File: config.mk
export PLATFORM = ihp-sg13g2
export DESIGN_NAME = crc_data_gen
export DESIGN_NICKNAME = d
export VERILOG_FILES = /design/src/rtl/crc_data_gen_pkg.sv /design/src/rtl/crc16_d32.sv /design/src/rtl/crc_data_gen.sv
export SDC_FILE = /design/constraint.sdc
export NUM_CORES = 1
export LEC_CHECK = 0
export ABC_AREA = 1
export BUFFER_PORTS_ARGS = -buffer_cell sg13g2_buf_2
export CAP_MARGIN = 20
export CORE_AREA = 20 20 126 150
export DETAILED_ROUTE_END_ITERATION = 12
export DIE_AREA = 0 0 146 170
export GPL_TIMING_DRIVEN = 0
export PLACE_DENSITY = 0.82
export SYNTH_ARGS = -nofsm -noshare
export SYNTH_HDL_FRONTEND = slang
export SYNTH_SLANG_ARGS = --single-unit
File: constraint.sdc
create_clock -name iClk -period 5.2 [get_ports iClk]
set_input_delay 1.3 -clock iClk [delete_from_list [all_inputs] [get_ports iClk]]
set_output_delay 1.3 -clock iClk [all_outputs]
set_load 0.02 [all_outputs]
File: src/rtl/crc_data_gen_pkg.sv
// Shared definitions for the CRC-16 data generator and its matching checker.
package crc_data_gen_pkg;

  typedef enum logic [2:0] {
    IDLE = 3'd0,
    SOP  = 3'd1,
    DATA = 3'd2,
    CRC  = 3'd3,
    EOP  = 3'd4
  } state_t;

  localparam logic [15:0] CRC_POLY          = 16'h1021;
  localparam logic [15:0] CRC_INIT          = 16'hFFFF;
  localparam int          DEFAULT_MAX_WORDS = 256;

endpackage

File: src/rtl/crc16_d32.sv
// One-step CRC-16 (poly 0x1021, MSB-first) over a full 32-bit word.
module crc16_d32
  import crc_data_gen_pkg::*;
(
  input  logic [15:0] crc,
  input  logic [31:0] data,
  output logic [15:0] crcNext
);

  logic [15:0] crcWork;

  always_comb begin
    crcWork = crc;
    for (int i = 31; i >= 0; i--) begin
      crcWork = {crcWork[14:0], 1'b0} ^ ((crcWork[15] ^ data[i]) ? CRC_POLY : 16'h0000);
    end
  end

  assign crcNext = crcWork;

endmodule

File: src/rtl/crc_data_gen.sv
// Packet generator: forwards data words with 1-cycle latency and appends a CRC-16 word.
module crc_data_gen
  import crc_data_gen_pkg::*;
#(
  parameter int MAX_WORDS = DEFAULT_MAX_WORDS
) (
  input  logic        iClk,
  input  logic        iRst,
  input  logic        iWrSop,
  input  logic        iWrEop,
  input  logic        iWrVld,
  input  logic [31:0] iWrData,
  output logic        oWrReady,
  output logic        oTxSop,
  output logic        oTxEop,
  output logic        oTxVld,
  output logic        oTxLast,
  output logic [31:0] oTxData,
  input  logic        iReady,
  output logic        oErr
);

  localparam int CW = $clog2(MAX_WORDS + 1);

  state_t        state;
  logic [15:0]   crcReg;
  logic [15:0]   crcNext;
  logic [CW-1:0] wordCnt;
  logic          wrXfer;
  logic          drain;

  assign oWrReady = (state == DATA) && (!oTxVld || iReady);
  // A word presented together with EOP is never consumed.
  assign wrXfer   = iWrVld && oWrReady && !iWrEop;
  assign drain    = oTxVld && iReady;

  crc16_d32 uCrc (
    .crc     (crcReg),
    .data    (iWrData),
    .crcNext (crcNext)
  );

  always_ff @(posedge iClk or posedge iRst) begin
    if (iRst) begin
      state   <= IDLE;
      crcReg  <= CRC_INIT;
      wordCnt <= '0;
      oTxSop  <= 1'b0;
      oTxEop  <= 1'b0;
      oTxVld  <= 1'b0;
      oTxLast <= 1'b0;
      oTxData <= '0;
      oErr    <= 1'b0;
    end else begin
      oTxSop <= 1'b0;
      oTxEop <= 1'b0;
      if (drain) begin
        oTxVld  <= 1'b0;
        oTxLast <= 1'b0;
      end
      if (iWrSop && state != IDLE) oErr <= 1'b1;

      case (state)
        IDLE: begin
          if (iWrVld) oErr <= 1'b1;
          if (iWrSop) begin
            crcReg  <= CRC_INIT;
            wordCnt <= '0;
            oTxSop  <= 1'b1;
            state   <= SOP;
          end
        end
        SOP: state <= DATA;
        DATA: begin
          if (iWrEop) begin
            if (iWrVld) oErr <= 1'b1;
            state <= CRC;
          end else if (wrXfer) begin
            if (wordCnt == CW'(MAX_WORDS)) begin
              oErr <= 1'b1;
            end else begin
              oTxData <= iWrData;
              oTxVld  <= 1'b1;
              crcReg  <= crcNext;
              wordCnt <= wordCnt + 1'b1;
            end
          end
        end
        CRC: begin
          // Load the CRC word as soon as the data slot is free, then wait for it to go.
          if (!oTxLast) begin
            if (!oTxVld || iReady) begin
              oTxData <= {16'h0000, crcReg};
              oTxVld  <= 1'b1;
              oTxLast <= 1'b1;
            end
          end else if (iReady) begin
            oTxEop <= 1'b1;
            state  <= EOP;
          end
        end
        EOP:     state <= IDLE;
        default: state <= IDLE;
      endcase
    end
  end

endmodule

==> After elaboration in Yosys (flattened, before gate mapping) <==
Cells that the tools add are included.
{ "op_classes": {"n_eq_ne": 13, "n_addsub": 1, "mux": 75, "n_reduce_logical": 15, "bitwise": 64} }
{ "ops": {"columns": ["operator", "count"], "rows": [
  ["$xor 16x16->16", 32],
  ["$mux 13", 32],
  ["$mux 32", 5],
  ["$mux 16", 4],
  ["$pmux 32 s2", 1],
  ["$mux 9", 4],
  ["$pmux 16 s2", 1],
  ["$xor 1x1->1", 32],
  ["$mux 1", 20],
  ["$ne 2x2->1 const B", 9],
  ["$pmux 9 s2", 1],
  ["$mux 3", 4],
  ["$pmux 3 s4", 1],
  ["$add 9x1->9 const B", 1],
  ["$eq 9x9->1 const B", 1],
  ["$eq 3x2->1 const B", 2],
  ["$reduce_and 6->1", 1],
  ["$logic_and 1x1->1", 5],
  ["$reduce_and 5->1", 1],
  ["$pmux 1 s2", 2],
  ["$reduce_and 4->1", 1],
  ["$reduce_bool 2->1", 2],
  ["$eq 3x1->1 const B", 1],
  ["$logic_not 3->1", 1],
  ["3 further kinds", 4]
]} }
{ "totals": {"output_inout_bits": 38, "word_cells": 177, "reg_bits": 65, "input_bits": 38} }

==> Depth between registers and ports, before layout <==
{ "depth": {"depth_word": 100, "mapped_depth": 19, "mapped_depth_nobuf": 19} }

==> Hierarchy <==
From an unflattened synthesis, not the netlist that was laid out.
{ "unflattened": {"hier_cells": 553, "area_unflattened_um2": 7685.8} }
{ "modules_own_cells": {"columns": ["module", "instances", "area_per_inst_um2", "seq_area_each_um2", "cells_per_inst"], "rows": [
  ["crc_data_gen", 1, 5397.8, 3184.3, 333],
  ["crc16_d32", 1, 2288.0, 0.0, 220]
]} }

==> Worst setup path after synthesis <==
Ideal clock, no wire load.
{ "synth_path": {"path_kind": "input-to-output", "startpoint": "input port iReady", "endpoint": "output port oWrReady", "setup_slack_ns": 2.392, "path_buffers": 0, "stages": 2, "arrival_time_ns": 1.508, "required_time_ns": 3.900, "path_cell_list": "nor2_1 nor2_1"} }
{ "synth_between": {"elab_chain_cells": 2} }
{ "synth_rtl": {"columns": ["item", "line_no", "rtl"], "rows": [
  ["start: declaration", "crc_data_gen.sv:19", "input logic iReady,"],
  ["$logic_or 1x1->1", "crc_data_gen.sv:32", "assign oWrReady = (state == DATA) && (!oTxVld || iReady);"],
  ["$logic_and 1x1->1", "crc_data_gen.sv:32", null],
  ["end: declaration", "crc_data_gen.sv:13", "output logic oWrReady,"]
]} }
Every way passes these cells.

==> Final worst setup path <==
{ "layout_path": {"startpoint": "input port iWrData[28]", "endpoint": "register crcReg[5]"} }
{ "layout_between": {"elab_chain_cells": 49, "elab_cells_between_ends": 57, "cone_classes": "16 x mux; 41 x bitwise"} }
{ "layout_rtl": {"columns": ["item", "line_no", "rtl"], "rows": [
  ["start: declaration", "crc_data_gen.sv:12", "input logic [31:0] iWrData,"],
  ["$xor 1x1->1 *", "crc16_d32.sv:15", "crcWork = {crcWork[14:0], 1'b0} ^ ((crcWork[15] ^ data[i]) ? CRC_POLY : 16'h0000);"],
  ["$mux 13 *", "crc16_d32.sv:15", null],
  ["$xor 16x16->16 * (4 in series)", "crc16_d32.sv:15", null],
  ["$xor 1x1->1", "crc16_d32.sv:15", null],
  ["$mux 13", "crc16_d32.sv:15", null],
  ["$xor 16x16->16 * (4 in series)", "crc16_d32.sv:15", null],
  ["$xor 1x1->1", "crc16_d32.sv:15", null],
  ["$mux 13", "crc16_d32.sv:15", null],
  ["(+24 left out)", null, null],
  ["$xor 16x16->16 * (4 in series)", "crc16_d32.sv:15", null],
  ["$xor 1x1->1", "crc16_d32.sv:15", null],
  ["$mux 13", "crc16_d32.sv:15", null],
  ["$xor 16x16->16 *", "crc16_d32.sv:15", null],
  ["$mux 16 *", "crc_data_gen.sv:79", "if (wordCnt == CW'(MAX_WORDS)) begin"],
  ["$mux 16 *", "crc_data_gen.sv:78", "end else if (wrXfer) begin"],
  ["$mux 16 *", "crc_data_gen.sv:75", "if (iWrEop) begin"],
  ["$pmux 16 s2 *", "crc_data_gen.sv:63", "case (state)"],
  ["end signal: assignment", "crc_data_gen.sv:84", "crcReg <= crcNext;"],
  ["end: declaration", "crc_data_gen.sv:26", "logic [15:0] crcReg;"]
]} }
Every way passes the cells marked *; elsewhere a longest branch is shown, timed or not. The select of a mux whose other input is x is not followed.
A chain may end at the register's enable or synchronous reset.

==> summary.txt <==
STA
  • Max-fanout violation count: 1
  • Slew Viols, Final: 0
  • Fmax: about 320 MHz
  • Worst Clk Skew: between 0.003 and 0.004 ns
  • Hold Fails Final Rpt: 0
  • Worst slew pin tran: approximately 0.32 ns
  • Tcrit/Tclk final: 59.21%
  • Slew headroom: roughly 87%
  • RSZ-0062 raised after global routing: no
  • Min cycle time layout: 3.079 ns
  • Setup Total Neg Slack: 0 ns
  • # setup viols final: 0

Synthesis
  • Synth area leaders: dfrbpq_1 (43%), xnor2_1 (11%), nand2_1 (9.9%)
  • Synth top area share: 42.73%
  • Complex-gate fraction of the synthesized area: 9.130%
  • Most numerous cell in the Yosys netlist: nand2_1
  • Seq cells post-synth: 65
  • Mapped Nets: 565
  • Multiplexer share of the synthesized area: 0%
  • Largest family of logic cells by synthesized area: simple AND/OR/NAND/NOR gates
  • Post-Syn Instances: 527
  • Number of library cell types mapped by synthesis: 25
  • Post-synth top cells: nand2_1 (102), dfrbpq_1 (65), xnor2_1 (57)
  • Top FF cell, synth: dfrbpq_1
  • Mapped Area: 0.007452 mm2
  • Syn_area_per_cell: between 10 and 15 um2
  • Simple-Gate Fraction of Synth Area: 27.22%
  • Synthesis warning total: 1
  • Xor/xnor share of the synthesized area: 15.39%
  • Cell accounting for the most synthesized area: dfrbpq_1
  • Seq/Total Area, Yosys: roughly 43%

Floorplanning
  • Die Wd: about 150 um
  • Cell Rows: 33
  • Core Footprint: about 0.013 mm2
  • TAP cells: 0
  • Top-level port count: 76
  • Initial Util: 56.57%
  • Chip Height: 170 um
  • Die area: 0.02482 mm2

Placement
  • Port Buffers: 75
  • Hpwl dp: 13.65 mm
  • RePlAce Congestion: 0.5061
  • Dpl cell area: 0.008328 mm2
  • Post-Place Cells: 629

Drt
  • Via/cell ratio: approximately 5.9
  • Via count: 3925
  • Detailed Route WL: 16.82 mm
  • Avg WL per Cell: ~25 um
  • Metal3 WL: roughly 6.5 mm
  • Post-route ant nets: 0
  • Initial DRC count: between 200 and 250
  • DRC Markers: 0
  • Metal4 wire length: 1.492 mm
  • 1st-pass router iterations: 4
  • Wl on Metal2: about 9 mm

Critical path
  • Crit-path max FO: 4
  • R2R depth: 16
  • Slowest CP cell: xnor2_1
  • Max stage delay on crit path: 0.29 ns
  • Crit path cell chain: buf_2, xnor2_1, xnor2_1, nand2_1, nand2_1, nand2_1, nand2_1, xnor2_1, nand2_1, nand2_2, nand2_1, nand2_1, nand2_1, nand2_1, nand2_1, nand3_1, nand2_1
  • Crit path kind: in -> reg
  • CP most frequent cell: nand2_1
  • Top delay family on crit path: simple AND/OR/NAND/NOR gates
  • Critical Path Sink Type: flop
  • Worst Path Required: 5.42 ns
  • CP bufs+invs: 1
  • Worst reg2reg setup slack: roughly 2.8 ns
  • Startpoint types: input pin
  • Crit path DAT: 3.30 ns
  • R2r endpoint: oTxData[24]$_DFFE_PP0P_
  • Reg2Reg Launch Point: state[0]$_DFFE_PP0P_

GRT
  • Total congestion overflow: 0
  • Global-route usage over all layers: 9.653%
  • Initial antenna violation count: 0
  • Vias in the first global route: 3964
  • First-pass GRT wire length: roughly 26 mm
  • Largest net degree at the start of global routing: 17

Clocking
  • Clock Latency Late Sink: roughly 0.34 ns
  • CTS Buf Count: 17
  • CTS root buf: buf_4
  • Post-CTS setup buffer count: 0
  • Buffer depth of the longest clock path: 2
  • Clock-pin slew on the worst setup and hold paths: 0.03 ns
  • CTS tree: built
  • Htree depth: 4
  • Clock sinks: 65
  • Hold-fix buffers, CTS: 0
  • # resized after CTS: 0

Final layout
  • Finished Cell Area: 0.008802 mm2
  • Share of cells above drive strength 1: around a fifth
  • Post-Layout Cell Count: between 600 and 700
  • Antenna diode count: 0
  • Nets@finish: 686
  • Final Core Density: 66.82%
  • Area delta synth->final: 18.12%
  • Fill cells: 681

Run status
  • Status: finished with violations
  • Violations in the final reports: fanout limit

Job
  • Number of max-cap violations: 0

Hold path
  • Hold depth: 2
  • Hold endpoint: wordCnt[2]$_DFFE_PP0P_
  • Class of the worst hold path: reg -> reg
  • Hold Crit Start: wordCnt[2]$_DFFE_PP0P_
==> logic make-up (layout without fill, tap and decap cells) <==
group,Yosys count,in the layout
XOR/XNOR,79,79
AO/OA/AOI/OAI,74,74
flip-flops,65,65
buffers and inverters,67,201
AND/OR/NAND/NOR,242,242
==> per-layer routing <==
| metal | part of all wire (%) | vias to the layer above | global-route usage, % |
|---|---|---|---|
| Metal1 | - | 1988 | - |
| Metal3 | 39 | 171 | 12.87 |
| Metal4 | 8.9 | 0 | 0.9985 |
| Metal5 | 0 | - | 0 |
| Metal2 | 53 | 1766 | 26.75 |
==> layout by cell type, fill, tap and decap left out, types with 2 or more instances in the layout <==
master | netlist | layout
nand2_2 | 22 | 22
nor2_1 | 47 | 47
buf_2 | 1 | 76
inv_1 | 50 | 65
nand2b_1 | 3 | 3
a21o_1 | 2 | 2
a21oi_1 | 42 | 42
nor2_2 | 2 | 2
nor4_1 | 2 | 2
nand2_1 | 102 | 102
nand2b_2 | 5 | 5
buf_1 | 14 | 41
dfrbpq_1 | 65 | 65
xor2_1 | 22 | 22
nand3b_1 | 4 | 4
xnor2_1 | 57 | 57
o21ai_1 | 29 | 29
nor3_1 | 6 | 6
nand3_1 | 45 | 45
buf_8 | 0 | 16
buf_4 | 2 | 3
==> worst max path at each step <==
stage | startpoint | endpoint | slack (ns) | cells past startpoint
detailed placement | iWrData[28] | crcReg[5]$_DFFE_PP1P_ | 1.83 | 17
global route | iReady | oTxData[24]$_DFFE_PP0P_ | 2.02 | 16
floorplan | iReady | oWrReady | 2.39 | 2
CTS | iWrData[28] | crcReg[5]$_DFFE_PP1P_ | 2.17 | 17
global placement | iWrData[28] | crcReg[5]$_DFFE_PP1P_ | 1.83 | 17
finish | iWrData[28] | crcReg[5]$_DFFE_PP1P_ | 2.12 | 17
==> cell type report <==
cell class                      count  area, um2  share of cell area, %
Sequential cell                    65       3184                  36.18
Clock inverter                     15      81.65                 0.9276
Timing Repair Buffer              102      876.4                  9.957
Clock buffer                       17      391.9                  4.453
Buffer                             17      139.7                  1.587
Multi-Input combinational cell    395       3856                  43.81
Inverter                           50      272.2                  3.092
==> worst reg2reg max path: stages (launching register included) <==
cell and delay (ns):
dfrbpq_1 0.20, nor2_1 0.17, nand2_2 0.10, nor2_1 0.11
and3_1 0.15, nor2b_2 0.12, buf_4 0.11, buf_1 0.18
inv_1 0.11, buf_1 0.19, nand2_1 0.07, buf_2 0.10
buf_1 0.16, buf_1 0.15, buf_1 0.18, nand3_1 0.11
o21ai_1 0.06
==> per-stage QoR <==
| step | hold slack (ns) | worst slack (ns) |
|---|---|---|
| floorplan | 0.2622 | 2.392 |
| CTS | 0.3001 | 2.165 |
| finish | 0.2937 | 2.121 |
| global placement | 0.2749 | 1.834 |
| global route | 0.3091 | 2.024 |
| detailed placement | 0.2898 | 1.826 |
==> sequential cells by signal (all words and copies together), names as in the netlist <==
register,count
state,3
oTxData,32
oTxVld,1
crcReg,16
oTxSop,1
oTxEop,1
wordCnt,9
oErr,1
oTxLast,1
Power is left out: the tool's default activity adds up to more than one toggle a clock period on the data nets, which glitch-free logic cannot reach.
